File: src/rtl/calendar_pkg.sv
`default_nettype none
// ============================================================================
//  Module      : calendar_pkg
//  Description : Shared encodings, reset values and month-length helper for
//                the calendar counter.
//  Revision    : 1.0 - initial release
// ============================================================================
package calendar_pkg;

    localparam logic [1:0] SEL_DATE  = 2'd0;
    localparam logic [1:0] SEL_MONTH = 2'd1;
    localparam logic [1:0] SEL_YEAR  = 2'd2;
    localparam logic [1:0] SEL_RSVD  = 2'd3;

    localparam logic [3:0] FEB = 4'd2;
    localparam logic [3:0] DEC = 4'd12;

    localparam logic [4:0] DATE_RST  = 5'd1;
    localparam logic [3:0] MONTH_RST = 4'd1;

    // Out-of-range months report 31 so callers never see a zero length.
    function automatic logic [4:0] month_len(input logic [3:0] month, input logic leap);
        logic [4:0] len;
        case (month)
            4'd4, 4'd6, 4'd9, 4'd11: len = 5'd30;
            4'd2:                    len = leap ? 5'd29 : 5'd28;
            default:                 len = 5'd31;
        endcase
        return len;
    endfunction

endpackage
`default_nettype wire

File: src/rtl/calendar_counter_days_in_month.sv
`default_nettype none
// ============================================================================
//  Module      : days_in_month
//  Description : Combinational days-in-month lookup with leap and fixed-length
//                options.
//  Revision    : 1.0 - initial release
// ============================================================================
module days_in_month
    import calendar_pkg::*;
#(
    parameter int LEAP_EN          = 1,
    parameter int FIXED_MONTH_DAYS = 0
) (
    input  logic [3:0] month,
    input  logic [1:0] year_lo,
    output logic [4:0] dim
);

    localparam logic [4:0] c_fixed = 5'(FIXED_MONTH_DAYS);

    logic w_leap;

    assign w_leap = (LEAP_EN != 0) && (year_lo == 2'd0);
    assign dim    = (FIXED_MONTH_DAYS != 0) ? c_fixed : month_len(month, w_leap);

endmodule
`default_nettype wire

File: src/rtl/calendar_counter.sv
`default_nettype none
// ============================================================================
//  Module      : calendar_counter
//  Description : Day/month/year counter with leap years, range-checked field
//                loads, rollover pulses and a gated read-back bus.
//  Revision    : 1.0 - initial release
// ============================================================================
module calendar_counter
    import calendar_pkg::*;
#(
    parameter int YEAR_W           = 7,
    parameter int YEAR_MAX         = 99,
    parameter int LEAP_EN          = 1,
    parameter int FIXED_MONTH_DAYS = 0,
    parameter int BUS_W            = 7
) (
    input  logic              clk,
    input  logic              clear,
    input  logic              dayCount,
    input  logic              load,
    input  logic [1:0]        load_sel,
    input  logic [BUS_W-1:0]  data,
    input  logic              enable,
    output logic [4:0]        date,
    output logic [3:0]        month,
    output logic [YEAR_W-1:0] year,
    output logic [BUS_W-1:0]  databus,
    output logic              dateCount,
    output logic              yearCount,
    output logic              load_err
);

    localparam logic [YEAR_W-1:0] c_year_max = YEAR_W'(YEAR_MAX);

    logic [4:0]        r_date;
    logic [3:0]        r_month;
    logic [YEAR_W-1:0] r_year;
    logic              r_date_pulse;
    logic              r_year_pulse;
    logic              r_load_err;

    logic [4:0]        w_date_nxt;
    logic [3:0]        w_month_nxt;
    logic [YEAR_W-1:0] w_year_nxt;
    logic              w_date_pulse_nxt;
    logic              w_year_pulse_nxt;
    logic              w_load_err_nxt;

    logic [4:0]        w_dim_cur;
    logic [4:0]        w_dim_tgt;
    logic [3:0]        w_tgt_month;
    logic [YEAR_W-1:0] w_tgt_year;
    logic [4:0]        w_clamped;
    logic [31:0]       w_data32;
    logic              w_load_ok;
    logic              w_bad;

    // Target month/year is what the calendar would look like after this load.
    assign w_tgt_month = (load_sel == SEL_MONTH) ? data[3:0] : r_month;
    assign w_tgt_year  = (load_sel == SEL_YEAR) ? data[YEAR_W-1:0] : r_year;

    days_in_month #(
        .LEAP_EN          (LEAP_EN),
        .FIXED_MONTH_DAYS (FIXED_MONTH_DAYS)
    ) u_dim_cur (
        .month   (r_month),
        .year_lo (r_year[1:0]),
        .dim     (w_dim_cur)
    );

    days_in_month #(
        .LEAP_EN          (LEAP_EN),
        .FIXED_MONTH_DAYS (FIXED_MONTH_DAYS)
    ) u_dim_tgt (
        .month   (w_tgt_month),
        .year_lo (w_tgt_year[1:0]),
        .dim     (w_dim_tgt)
    );

    // Full-width compares also reject any nonzero bits above the field width.
    assign w_data32  = 32'(data);
    assign w_clamped = (r_date > w_dim_tgt) ? w_dim_tgt : r_date;
    assign w_bad     = (r_date == 5'd0) || (r_date > w_dim_cur) ||
                       (r_month == 4'd0) || (r_month > DEC);

    always_comb begin
        w_load_ok = 1'b0;
        case (load_sel)
            SEL_DATE:  w_load_ok = (w_data32 >= 32'd1) && (w_data32 <= 32'(w_dim_tgt));
            SEL_MONTH: w_load_ok = (w_data32 >= 32'd1) && (w_data32 <= 32'(DEC));
            SEL_YEAR:  w_load_ok = (w_data32 <= 32'(c_year_max));
            default:   w_load_ok = 1'b0;
        endcase
    end

    always_comb begin
        w_date_nxt       = r_date;
        w_month_nxt      = r_month;
        w_year_nxt       = r_year;
        w_date_pulse_nxt = 1'b0;
        w_year_pulse_nxt = 1'b0;
        w_load_err_nxt   = 1'b0;
        if (w_bad) begin
            w_date_nxt  = DATE_RST;
            w_month_nxt = MONTH_RST;
        end else if (load) begin
            if (!w_load_ok) begin
                w_load_err_nxt = 1'b1;
            end else begin
                case (load_sel)
                    SEL_DATE: w_date_nxt = data[4:0];
                    SEL_MONTH: begin
                        w_month_nxt = data[3:0];
                        w_date_nxt  = w_clamped;
                    end
                    SEL_YEAR: begin
                        w_year_nxt = data[YEAR_W-1:0];
                        w_date_nxt = w_clamped;
                    end
                    default: ;
                endcase
            end
        end else if (dayCount) begin
            if (r_date < w_dim_cur) begin
                w_date_nxt = r_date + 5'd1;
            end else begin
                w_date_nxt       = DATE_RST;
                w_date_pulse_nxt = 1'b1;
                if (r_month == DEC) begin
                    w_month_nxt      = MONTH_RST;
                    w_year_pulse_nxt = 1'b1;
                    w_year_nxt       = (r_year == c_year_max) ? '0 : r_year + YEAR_W'(1);
                end else begin
                    w_month_nxt = r_month + 4'd1;
                end
            end
        end
    end

    always_ff @(posedge clk or posedge clear) begin
        if (clear) begin
            r_date       <= DATE_RST;
            r_month      <= MONTH_RST;
            r_year       <= '0;
            r_date_pulse <= 1'b0;
            r_year_pulse <= 1'b0;
            r_load_err   <= 1'b0;
        end else begin
            r_date       <= w_date_nxt;
            r_month      <= w_month_nxt;
            r_year       <= w_year_nxt;
            r_date_pulse <= w_date_pulse_nxt;
            r_year_pulse <= w_year_pulse_nxt;
            r_load_err   <= w_load_err_nxt;
        end
    end

    always_comb begin
        databus = '0;
        if (enable) begin
            case (load_sel)
                SEL_DATE:  databus = BUS_W'(r_date);
                SEL_MONTH: databus = BUS_W'(r_month);
                SEL_YEAR:  databus = BUS_W'(r_year);
                default:   databus = '0;
            endcase
        end
    end

    assign date      = r_date;
    assign month     = r_month;
    assign year      = r_year;
    assign dateCount = r_date_pulse;
    assign yearCount = r_year_pulse;
    assign load_err  = r_load_err;

endmodule
`default_nettype wire

File: config.mk
export PLATFORM = ihp-sg13g2
export DESIGN_NAME = calendar_counter
export DESIGN_NICKNAME = d
export VERILOG_FILES = /design/src/rtl/calendar_pkg.sv /design/src/rtl/calendar_counter_days_in_month.sv /design/src/rtl/calendar_counter.sv
export SDC_FILE = /design/constraint.sdc
export NUM_CORES = 1
export LEC_CHECK = 0
export BUFFER_PORTS_ARGS = -buffer_cell sg13g2_buf_2
export CAP_MARGIN = 0
export CORE_ASPECT_RATIO = 0.6
export CORE_UTILIZATION = 34
export DETAILED_ROUTE_END_ITERATION = 10
export GPL_ROUTABILITY_DRIVEN = 0
export HOLD_SLACK_MARGIN = 0.12
export PLACE_DENSITY = 0.55
export RECOVER_POWER = 100
export SYNTH_ARGS = -nofsm -noshare
export SYNTH_HDL_FRONTEND = slang
export SYNTH_SLANG_ARGS = --single-unit
File: constraint.sdc
create_clock -name clk -period 1.6 [get_ports clk]
set_input_delay 0.16 -clock clk [delete_from_list [all_inputs] [get_ports clk]]
set_output_delay 0.16 -clock clk [all_outputs]
set_load 0.01 [all_outputs]
* Word level (Yosys, flattened, before mapping)
Index checks and enable logic that the tools add are counted.
Word-level totals: flip-flop bits (word level) 19, logic and storage cells 100
Cells by class: $lt $le $gt $ge 8, equal/unequal tests 21, multiplexer cells 40, reduce and logical (&&, ||, !) cells 20, bitwise gates (word level) 1, add/subtract/negate cells 3
Operators with widths (count):
- 7-bit 2-to-1 mux | 8
- 5-bit 2-to-1 mux | 6
- 5-bit case mux with 2 select lines | 3
- 4-bit 2-to-1 mux | 7
- 7-bit case mux with 3 select lines | 1
- 4-bit equality test (second input constant) | 5
- 4-bit by 3-bit equality test with 1-bit output (second input constant) | 4
- 1-bit 2-to-1 mux | 14
- 5-bit > comparator | 2
- 4-bit by 2-bit equality test with 1-bit output (second input constant) | 2
- 4-bit by 2-bit != test with 1-bit output (second input constant) | 2
- 4-bit OR reduction | 2
- 7-bit by 1-bit adder with 7-bit output (second input constant) | 1
- 7-bit equality test (second input constant) | 1
- 7-bit by 1-bit greater-or-equal comparator with 1-bit output (second input constant) | 1
- 7-bit by 4-bit less-or-equal comparator with 1-bit output (second input constant) | 1
- 7-bit by 5-bit less-or-equal comparator with 1-bit output | 1
- 7-bit less-or-equal comparator (second input constant) | 1
- 2-bit logical NOT | 3
- 6-bit AND reduction | 1
- 5-bit by 1-bit adder with 5-bit output (second input constant) | 1
- 5-bit logical NOT | 1
- 5-bit less-than comparator | 1
- 5-bit AND reduction | 1
- 18 further kinds | 23

* Depth between registers and ports, before layout
Gate-level depths: netlist of the first run.
word-level depth 11, depth in mapped cells 11, mapped depth without buffers 8

* Hierarchy
A second synthesis of the first run with hierarchy kept.
Second synthesis, totals: cells, all modules 334, area, all modules 4007.4 um^2
By module, submodules not included:
- calendar_counter | cells an instance 312, area an instance 3797.0 um^2, times used 1
- days_in_month | cells an instance 11, area an instance 105.2 um^2, times used 2

* Worst setup path before layout of the first run
OpenSTA, ideal clock, no wires.
kind input -> register, start input port load_sel[0], end register r_date[4] (netlist: date[4]), arrival time 1.328 ns, data required time 1.481 ns, library setup time 0.119 ns, path buffers 1, path slack 0.154 ns, stages on the path 9, cells stage by stage buf_8 -> nor2b_2 -> mux2_2 -> nand3b_1 -> a221oi_1 -> nor2_2 -> and2_2 -> mux2_1 -> and2_1
On the way: cells in the longest elaborated chain, start to end 10, elaborated cells on any way between the ends 27
Ends and longest elaborated chain:
- from (decl) | RTL line calendar_counter.sv:21 | input logic [1:0] load_sel,
- 2-bit by 1-bit equality test with 1-bit output / 2-bit equality test (equally long branches)
- 4-bit 2-to-1 mux / 7-bit 2-to-1 mux (equally long branches)
- 4-bit by 3-bit equality test with 1-bit output, or another cell as far along | RTL line calendar_pkg.sv:24 | case (month)
- 4-bit OR reduction / 1-bit 2-to-1 mux (equally long branches) | RTL line calendar_pkg.sv:24, calendar_pkg.sv:26
- 5-bit case mux with 2 select lines | RTL line calendar_pkg.sv:24
- 7-bit by 5-bit less-or-equal comparator with 1-bit output | RTL line calendar_counter.sv:89 | SEL_DATE: w_load_ok = (w_data32 >= 32'd1) && (w_data32 <= 32'(w_dim_tgt));
- 1-bit logical AND | RTL line calendar_counter.sv:89
- 1-bit case mux with 3 select lines | RTL line calendar_counter.sv:88 | case (load_sel)
- 3-bit by 1-bit != test with 1-bit output (no line)
- 4-bit AND reduction (no line)
- to (signal assigned) | RTL line calendar_counter.sv:149 | r_date <= w_date_nxt;
- to (decl) | RTL line calendar_counter.sv:35 | logic [4:0] r_date;
Several ways; a longest one is shown, not always the timed one. The select of a mux whose other input is x is not followed. A chain may end at the register's enable or synchronous reset.

* Worst setup path in the final report of the first run
start register r_month[2] (netlist: month[2]), end register r_date[1] (netlist: date[1])
On the way: cells in the longest elaborated chain, start to end 9, elaborated cells on any way between the ends 38
Ends and longest elaborated chain:
- from (decl) | RTL line calendar_counter.sv:36 | logic [3:0] r_month;
- from (signal assigned) | RTL line calendar_counter.sv:150 | r_month <= w_month_nxt;
- 4-bit 2-to-1 mux, or another cell as far along
- 4-bit by 3-bit equality test with 1-bit output, or another cell as far along | RTL line calendar_pkg.sv:24
- 4-bit OR reduction / 5-bit case mux with 2 select lines (equally long branches) | RTL line calendar_pkg.sv:24
- 5-bit case mux with 2 select lines / 5-bit > comparator (equally long branches) | RTL line calendar_pkg.sv:24, calendar_counter.sv:83
- 7-bit by 5-bit less-or-equal comparator with 1-bit output, or another cell as far along | RTL line calendar_counter.sv:89
- 1-bit logical AND, or another cell as far along | RTL line calendar_counter.sv:89
- 1-bit case mux with 3 select lines, or another cell as far along | RTL line calendar_counter.sv:88
- 3-bit by 1-bit != test with 1-bit output (no line), or another cell as far along
- 4-bit AND reduction (no line) / 5-bit 2-to-1 mux (equally long branches)
Several ways; a longest one is shown, not always the timed one. The select of a mux whose other input is x is not followed.

==> results of run 1 <==
==> power by group <==
part / switching, W / internal [W]
combinational: 0.000610 / 0.000422
sequential: 0.0000707 / 0.000797
clock: 0.000130 / 0.000117
==> final timing paths <==
check,startpoint,endpoint,slack (ps),cells past startpoint
max,month[2],date[1],120,10
min,dayCount,yearCount,190,3
max reg2reg,month[2],date[1],120,10
min reg2reg,year[6],year[6],350,2
max in group asynchronous,clear,date[0],1030,3
min in group asynchronous,clear,date[3],250,2
==> layer usage <==
metal / vias to the layer above / wire, microns / part of all wire, % / GRT usage [%]
Metal1: 1205 / - / - / -
Metal2: 1095 / 4130 / 41 / 14.5
Metal3: 55 / 5700 / 57 / 14.6
Metal4: 2 / 233 / 2.3 / 0
Metal5: - / 4 / 0.040 / 0
==> flip-flops by register name (all words and copies together) (netlist names) <==
register,flops
load_err,1
month,4
yearCount,1
date,5
year,7
dateCount,1
==> final cells by class <==
| cell class | count | area [sq um] |
|---|---|---|
| Fill cell | 672 | 5660 |
| Multi-Input combinational cell | 235 | 2340 |
| Sequential cell | 19 | 934 |
| Timing Repair Buffer | 100 | 822 |
| Inverter | 14 | 78.0 |
| Clock buffer | 5 | 72.6 |
| Clock inverter | 1 | 5.44 |
==> cell usage after synthesis, drive strengths merged <==
master and n:
and3 4, nand4 5, nand3b 7, or2 8, mux2 10, a21oi 22
nand3 19, nor2b 9, and4 1, o21ai 31, nor2 29, inv 14
and2 14, nand2 21, buf 17, xnor2 1, nor4 2, nand2b 11
nor3 14, a221oi 8, dfrbpq 19, a22oi 13, a21o 6
==> logic make-up (layout without fill, tap and decap cells) <==
logic type | count (synthesis) | count (layout) | synth area share [%]
AND/OR/NAND/NOR | 144 | 144 | 36.6
AO/OA/AOI/OAI | 80 | 80 | 23.3
buffers and inverters | 31 | 120 | 8.01
flip-flops | 19 | 19 | 26.3
multiplexers | 10 | 10 | 5.29
XOR/XNOR | 1 | 1 | 0.411
==> cells in the final DEF (no fill, tap or decap), types with 2 or more instances in the layout <==
cell and instances:
buf_1 59, buf_2 37, o21ai_1 31, nor2_1 27, nand2_1 21, nand3_1 19, a21oi_1 18, dfrbpq_1 17
inv_1 14, nor3_1 14, a22oi_1 13, and2_1 13, nand2b_1 10, buf_4 9, a221oi_1 8, nand3b_1 7
or2_1 7, nor2b_1 7, mux2_1 7, a21o_1 6, nand4_1 5, and3_1 4, a21oi_2 4, mux2_2 3
nor4_1 2, nor2b_2 2, nor2_2 2, dfrbpq_2 2
==> timing repair <==
action / 4_1_cts / 5_1_grt
setup buffers: 0 / 6
gates resized for setup: 0 / 10
endpoints found under the setup margin: 0 / 16
hold buffers: 0 / 0
==> worst reg2reg max path, stage delays in order, from the launching register on <==
cell and delay [ps]:
dfrbpq_2 210, buf_1 130, nor2_1 80, nor3_1 130, o21ai_1 180, buf_1 110, nor3_1 150, buf_1 160
and2_1 110, o21ai_1 60, nand3_1 40
==> stage by stage <==
step | hold WS (ps) | setup slack, ps
floorplan | 254 | 154
global placement | 342 | 23.3
detailed placement | 339 | 25.6
CTS | 188 | 40.8
global route | 198 | -7.88
finish | 186 | 120
==> key figures, run 1 <==
Timing
  – RSZ-0062 raised after global routing: true
  – Max_slew headroom: around nine tenths
  – Pins over their fanout limit: 0
  – Final Max Slew Viols: 0
  – Worst clock skew: around 9 ps
  – Final setup TNS: 0 ps
  – Fin crit share: between 90% and 100%
  – Final min period: about 1500 ps
  – Setup violations, final: 0
  – Final hold vios: 0
  – Fmax: 676 MHz
  – Slew @ Worst Pin: 252 ps

GRT
  – First-pass GRT wire length: about 16000 microns
  – Vias in the first global route: about 2400
  – Remaining global-route overflow: 0
  – Initial antenna violation count: 0
  – Largest net degree at the start of global routing: 9
  – Gr usage total: under 10%

Logic synthesis
  – Cells after synthesis: between 200 and 300
  – Avg Inst Size Synth: 12.4 sq um
  – Yosys Warn Count: 1
  – Syn_nets: about 300
  – Largest cells by area after synthesis: dfrbpq_1, o21ai_1, nor2_1, a21oi_1, nand3_1
  – Share of the synthesized area in the top cell type: approximately a quarter
  – Distinct cells, synth: 34
  – #FFs+latches synth: 19
  – Post-synth design cell area: between 3000 and 4000 sq um
  – Sequential area share after synthesis: 26.3%
  – Cell taking the most area after synthesis: dfrbpq_1

Finish
  – Synth-to-layout area growth: 20.2%
  – Final Non-Filler Cells: 374
  – Share of cells above drive strength 1: between 10% and 20%
  – Final core utilization: around 43%
  – Fin nets: 389
  – Finished Cell Area: approximately 4200 sq um
  – Number of diodes: 0

Run status
  – Status: finished, final reports clean

Critical path
  – Worst Path Arrival: approximately 1600 ps
  – CP Max Fanout: 6
  – Slowest stage cell, crit path: dfrbpq_2
  – Crit path largest cell delay: between 200 and 250 ps
  – Crit path launch type: register
  – CP Cell Sequence: buf_1, nor2_1, nor3_1, o21ai_1, buf_1, nor3_1, buf_1, and2_1, o21ai_1, nand3_1
  – Critical Path RT: roughly 1700 ps
  – Critical path endpoint category: register
  – WP buf/inv: 3
  – CP top delay family: simple AND/OR/NAND/NOR gates
  – Worst Path Class, Setup: register to register
  – Cell repeated most along the worst path: buf_1

Clocking
  – Clk slew on worst S/H paths: 50 ps
  – Root buf cell: buf_4
  – CTS tree: built
  – Num CTS Buffers: 5
  – Htree depth: 2
  – Clock Sinks: 19
  – Clock buffer depth: 2
  – Worst skew pair latency: 200 ps

Floorplanning
  – I/O Pins: 40
  – Horiz. Die Dim: 167 microns
  – Placeable Area: 9910 sq um
  – Die Y: around 110 microns
  – Die ar.: about 19000 sq um
  – Std cell rows: 20
  – Initial Utilization: 35.7%
  – N_taps: 0

Routing
  – Drc violations: 0
  – Antenna-violating nets left: 0
  – Drt pass-1 iters: 4
  – Number of DRC markers in iteration 0: between 150 and 200
  – DR vias: between 2000 and 2500
  – Post-Route WL: 10100 microns
  – Vias per cell: between 6 and 7
  – Wire length per cell: ~27 microns

Power
  – PD cells: 506 nW/um^2
  – Tot Pwr: about 0.0021 W
  – Pleak: 364 nW
  – VDD IR-drop max: about 7600 uV

Place
  – Port bufs: 39
  – Inst Count DP: around 360
  – Placed Area: 4100 sq um
  – Dpl hpwl: ~8300 microns

Job
  – Max Cap Viol: 0

Min path
  – Hold Crit Class: input port to register
No activity file was read; power rests on OpenSTA's default activity.
==> inputs of run 2 (changes only) <==
Settings changed: RECOVER_POWER 100 to 25.
==> run 2 against run 1 <==
Effect of this change:
- sequential share of layout area down 0.10 points
- flip-flop and latch count is the same
- die area is the same
- clock power about the same
- combinational power about the same
- global-route usage unchanged
- cell count stayed put
- via count decreased by 0.59%
- critical endpoint unchanged
==> key figures, run 2 (same netlist as run 1, synthesis figures left out) <==
GRT
  – Remaining global-route overflow: 0
  – Largest net degree at the start of global routing: 9
  – Metal3 Usage GRT: about 15%
  – Vias in the first global route: about 2400
  – Metal4 GRT Util: 0%
  – Metal2 Track Usage GR: around 15%
  – Gr usage total: under 10%
  – Initial antenna violation count: 0
  – GRT busiest layer: Metal3
  – First-pass GRT wire length: about 16000 microns

Timing
  – Worst clock skew: ~11 ps
  – Final setup TNS: 0 ps
  – Final hold vios: 0
  – Fmax: roughly 670 MHz
  – Max_slew headroom: around 90%
  – Setup violations, final: 0
  – Final Max Slew Viols: 0
  – Slew @ Worst Pin: ~250 ps
  – Final min period: between 1000 and 1500 ps
  – Pins over their fanout limit: 0
  – Fin crit share: between 90% and 100%
  – Worst hold slack: around 190 ps
  – RSZ-0062 raised after global routing: true

Routing
  – Drc violations: 0
  – Drt pass-1 iters: 4
  – Post-Route WL: slightly above 10000 microns
  – Vias per cell: 6.26
  – Number of DRC markers in iteration 0: roughly 170
  – Wire length per cell: ~27 microns
  – Antenna-violating nets left: 0
  – DR vias: approximately 2300

Critical path
  – Crit path launch type: register
  – Critical Path RT: 1670 ps
  – Register-to-Register Path Depth: 10
  – CP Max Fanout: 8
  – R2R Setup Slk: roughly 120 ps
  – Worst Path Class, Setup: register to register
  – Critical path endpoint category: register
  – CP Cell Sequence: buf_4, nand2_1, mux2_2, nor2_2, a221oi_1, a21oi_2, buf_1, a21oi_2, o21ai_1, nand3_1
  – Slowest stage cell, crit path: dfrbpq_1
  – Worst Path Arrival: 1550 ps
  – Reg-to-Reg Start: month[0]
  – R2R Path End: date[1]
  – Cell repeated most along the worst path: a21oi_2
  – Crit path largest cell delay: approximately 220 ps

Power
  – VDD IR-drop max: between 7000 and 8000 uV
  – Tot Pwr: 0.00216 W
  – Pleak: 364 nW
  – PD cells: slightly above 500 nW/um^2

Clocking
  – CTS tree: built
  – Worst skew pair latency: approximately 200 ps
  – Num CTS Buffers: 5
  – Clock Sinks: 19
  – Clock buffer depth: 2
  – Cts hold-fix bufs: 0
  – Clk slew on worst S/H paths: ~50 ps
  – Root buf cell: buf_4
  – Htree depth: 2

Job
  – Max Cap Viol: 0

Min path
  – Hold Crit Depth: 3
  – Hold Path Origin: load
  – Hold Crit Class: input port to register
  – Hold Path End: month[0]

Run status
  – Status: finished, final reports clean

Place
  – Placed Area: ~4100 sq um
  – Dpl hpwl: 8310 microns
  – Port bufs: 39

Floorplanning
  – Die Y: roughly 110 microns
  – Die ar.: about 19000 sq um
  – Std cell rows: 20
  – Horiz. Die Dim: approximately 170 microns
  – I/O Pins: 40
  – Initial Utilization: a little over a third
  – Placeable Area: approximately 9900 sq um
  – N_taps: 0

Finish
  – Fin nets: about 400
  – Finished Cell Area: around 4300 sq um
  – Largest register FFs: 7
  – Synth-to-layout area growth: 20.7%
  – Most frequent cells in the layout: buf_2, buf_1, o21ai_1
  – Number of diodes: 0
  – Share of cells above drive strength 1: about a fifth
run 2: critical path: cells and delay by family, from the launching register on:
family | cells | cell delay (ps)
simple gates | 3 | 240
buf+inv | 2 | 240
flops | 1 | 220
mux | 1 | 190
compound gates | 4 | 460
run 2: cell type report:
class | instances | area (sq um)
clock buffer | 5 | 72.6
clock inverter | 1 | 5.44
fill | 668 | 5640
inverter | 14 | 78.0
multi-input combinational | 235 | 2340
sequential | 19 | 934
timing repair buffer | 100 | 842
run 2: per-stage QoR:
stage,instances,setup slack (ps),util (%)
6_report,374,117,43.1
3_3_place_gp,362,23.3,41.4
4_1_cts,368,40.8,42.2
5_1_grt,374,-5.62,43.1
3_5_place_dp,362,25.6,41.4
2_1_floorplan,285,154,-
run 2: worst max-delay path by stage:
stage / from / depth (start not counted) / endpoint / slack [ps]
after floorplan: load_sel[0] / 9 / date[4] / 150
after global placement: month[2] / 9 / year[4] / 20
after detailed placement: load_sel[0] / 11 / month[3] / 30
after CTS: month[2] / 10 / month[3] / 40
after global routing: month[3] / 9 / year[4] / -6
final: month[0] / 10 / date[1] / 120
run 2: what timing repair did:
item / in CTS / in global routing
setup buffers: 0 / 6
gates resized for setup: 0 / 10
endpoints found under the setup margin: 0 / 16
run 2: routing by layer:
layer	wire length [microns]	share of wire, %
Metal2	4080	40
Metal3	5730	57
Metal4	282	2.8
Metal5	5	0.050
run 2: power by group:
group          total [W]  switching, W  internal [W]
Clock           0.000247      0.000129      0.000117
Sequential      0.000868     0.0000706      0.000797
Combinational    0.00104      0.000612      0.000432
==> inputs of run 3 (changes only) <==
Settings changed: PLACE_DENSITY 0.55 to 0.57.
Clock period 1.6 ns to 1.3 ns, I/O delays scaled along.
==> run 3 against run 2 <==
Effect of this change:
- final area grew 18%
- core utilization grew 7.9 points
- non-clock buffer count grew 68
- clock skew shrank 4.8 ps
- sequential power grew 22%
- the flow now finishes with violations (negative setup slack)
- worst setup slack lost 370 ps
- largest cell class unchanged
- largest power group unchanged
- critical path type unchanged
==> key figures, run 3 (same netlist as run 1, synthesis figures left out) <==
Power
  – Comb pwr share: a little under three fifths
  – Clock power share: about a tenth
  – P_int: a little under 0.002 W
  – Seq pwr share: 33.9%
  – Pleak: about 330 nW
  – P_sw: 0.00116 W
  – Sw Ratio: ~37%
  – PD cells: between 600 and 700 nW/um^2
  – Tot Pwr: about 0.0031 W
  – VDD IR-drop max: about 6000 uV

Clocking
  – Cts hold-fix bufs: 0
  – Clock buffer depth: 2
  – Num CTS Buffers: 5
  – Htree depth: 2
  – Root buf cell: buf_4
  – Worst skew pair latency: 190 ps
  – Clk slew on worst S/H paths: roughly 50 ps
  – CTS tree: built
  – Clock Sinks: 19

GRT
  – Gr usage total: around 8%
  – First-pass GRT wire length: between 15000 and 20000 microns
  – Vias in the first global route: between 2000 and 3000
  – Initial antenna violation count: 0
  – Remaining global-route overflow: 0
  – Largest net degree at the start of global routing: 9

Timing
  – Fin crit share: 119%
  – Final min period: ~1500 ps
  – Final WS setup: -249 ps
  – Fmax: about 650 MHz
  – Final hold vios: 0
  – Max_slew headroom: between 80% and 90%
  – Final Max Slew Viols: 0
  – Pins over their fanout limit: 0
  – RSZ-0062 raised after global routing: true
  – Slew @ Worst Pin: around 270 ps
  – Setup violations, final: 18
  – Worst clock skew: about 5.8 ps

Finish
  – Most frequent cells in the layout: buf_1, buf_2, o21ai_1
  – Largest register FFs: 7
  – Multi-input logic area: roughly 2400 sq um
  – Number of diodes: 0
  – Fill cell count: approximately 620
  – Fin nets: around 460
  – Finished Cell Area: 5050 sq um
  – Share of cells above drive strength 1: approximately a quarter
  – Commonest non-fill, non-tap cell in the layout: buf_1
  – Synth-to-layout area growth: 42.9%
  – Register area: approximately 940 sq um

Place
  – Post-placement setup slack: -200 ps
  – Placed Area: 4640 sq um
  – Port bufs: 39
  – Dpl hpwl: 9230 microns

Critical path
  – Worst Path Arrival: around 1600 ps
  – CP top delay family: compound AO/OA/AOI/OAI gates
  – Critical path depth: 11
  – Crit path largest cell delay: between 200 and 250 ps
  – R2R Setup Slk: -250 ps
  – Reg-to-Reg Start: month[3]
  – R2R Path End: month[3]
  – Register-to-Register Path Depth: 11
  – Worst Path Class, Setup: register to register
  – Critical path endpoint category: register
  – WP buf/inv: 3
  – CP Cell Sequence: nand3b_1, nor2_2, buf_2, a22oi_1, a221oi_1, buf_1, nor2_2, buf_1, nand3b_1, o21ai_1, a221oi_1
  – Crit path launch type: register
  – CP Max Fanout: 6
  – Critical Path RT: around 1400 ps
  – Slowest stage cell, crit path: a221oi_1

Routing
  – Drt pass-1 iters: 4
  – Post-Route WL: ~11000 microns
  – Vias per cell: between 5 and 6
  – Wire length per cell: approximately 26 microns
  – DR vias: around 2600
  – Drc violations: 0
  – Number of DRC markers in iteration 0: ~170
  – Antenna-violating nets left: 0

Job
  – Max Cap Viol: 0

Run status
  – Failing checks: negative setup slack
  – Status: finished, violations left

Floorplanning
  – Initial Utilization: 35.7%
  – Std cell rows: 20
  – I/O Pins: 40
  – Horiz. Die Dim: around 170 microns
  – Placeable Area: between 9000 and 10000 sq um
  – Die Y: roughly 110 microns
  – Die ar.: between 15000 and 20000 sq um
  – N_taps: 0

Min path
  – Hold Crit Class: input port to register
  – Hold Path End: yearCount
  – Hold Crit Depth: 4
  – Hold Path Origin: dayCount
run 3: changes by cell type in the layout (fill, tap and decap cells not counted), moves of 3 or more:
cell and change:
buf_1 +46, buf_2 +14, nor2_1 -8, nor2_2 +8, buf_8 +7, nor3_1 -3, nor3_2 +3
run 3: per-layer routing:
layer | wire (microns) | vias to the layer above | share of wire [%] | global-route usage [%]
Metal1 | - | 1344 | - | -
Metal4 | 191 | 9 | 1.7 | 0
Metal5 | 21 | - | 0.18 | 0
Metal2 | 5000 | 1224 | 44 | 17.0
Metal3 | 6210 | 57 | 54 | 15.7
run 3: worst max-delay path by stage:
| stage | startpoint | to |
|---|---|---|
| floorplan | month[1] | month[3] |
| global placement | load_sel[1] | month[3] |
| detailed placement | load_sel[0] | date[1] |
| CTS | month[3] | date[4] |
| global route | month[3] | month[3] |
| finish | month[3] | month[3] |
run 3: area by class of cell:
| class | instances | area share, % |
|---|---|---|
| Timing Repair Buffer | 168 | 30.6 |
| Multi-Input combinational cell | 235 | 47.6 |
| Clock buffer | 5 | 1.44 |
| Inverter | 14 | 1.69 |
| Sequential cell | 19 | 18.6 |
| Clock inverter | 1 | 0.108 |
run 3: timing repair:
item,4_1_cts,5_1_grt
gates resized for setup,15,28
setup buffers,9,13
endpoints found under the setup margin,19,19
hold endpoints to repair,0,0
pin swaps,17,22
run 3: worst register-to-register path, delay by kind of cell (launching register included):
| family | cells | stage delay [ps] |
|---|---|---|
| AND/OR/NAND/NOR | 4 | 400 |
| AO/OA/AOI/OAI | 4 | 500 |
| flip-flops | 1 | 200 |
| buffers and inverters | 3 | 300 |
run 3: power groups by stage:
| stage | logic, W | registers, W | clock network [W] |
|---|---|---|---|
| floorplan | 0.000771 | 0.00109 | 0 |
| global placement | 0.00150 | 0.00105 | 0 |
| detailed placement | 0.00152 | 0.00106 | 0 |
| CTS | 0.00159 | 0.00106 | 0.000301 |
| global route | 0.00194 | 0.00108 | 0.000328 |
| finish | 0.00178 | 0.00106 | 0.000296 |
run 3: per-stage QoR:
step / utilization (%) / setup TNS (ps) / std cells / hold WS (ps)
CTS: 48.6 / -2390 / 437 / 221
global placement: 46.8 / -2340 / 425 / 338
finish: 51.0 / -3390 / 442 / 197
global route: 51.0 / -4920 / 442 / 202
floorplan: - / -618 / 285 / 224
detailed placement: 46.8 / -2900 / 425 / 336
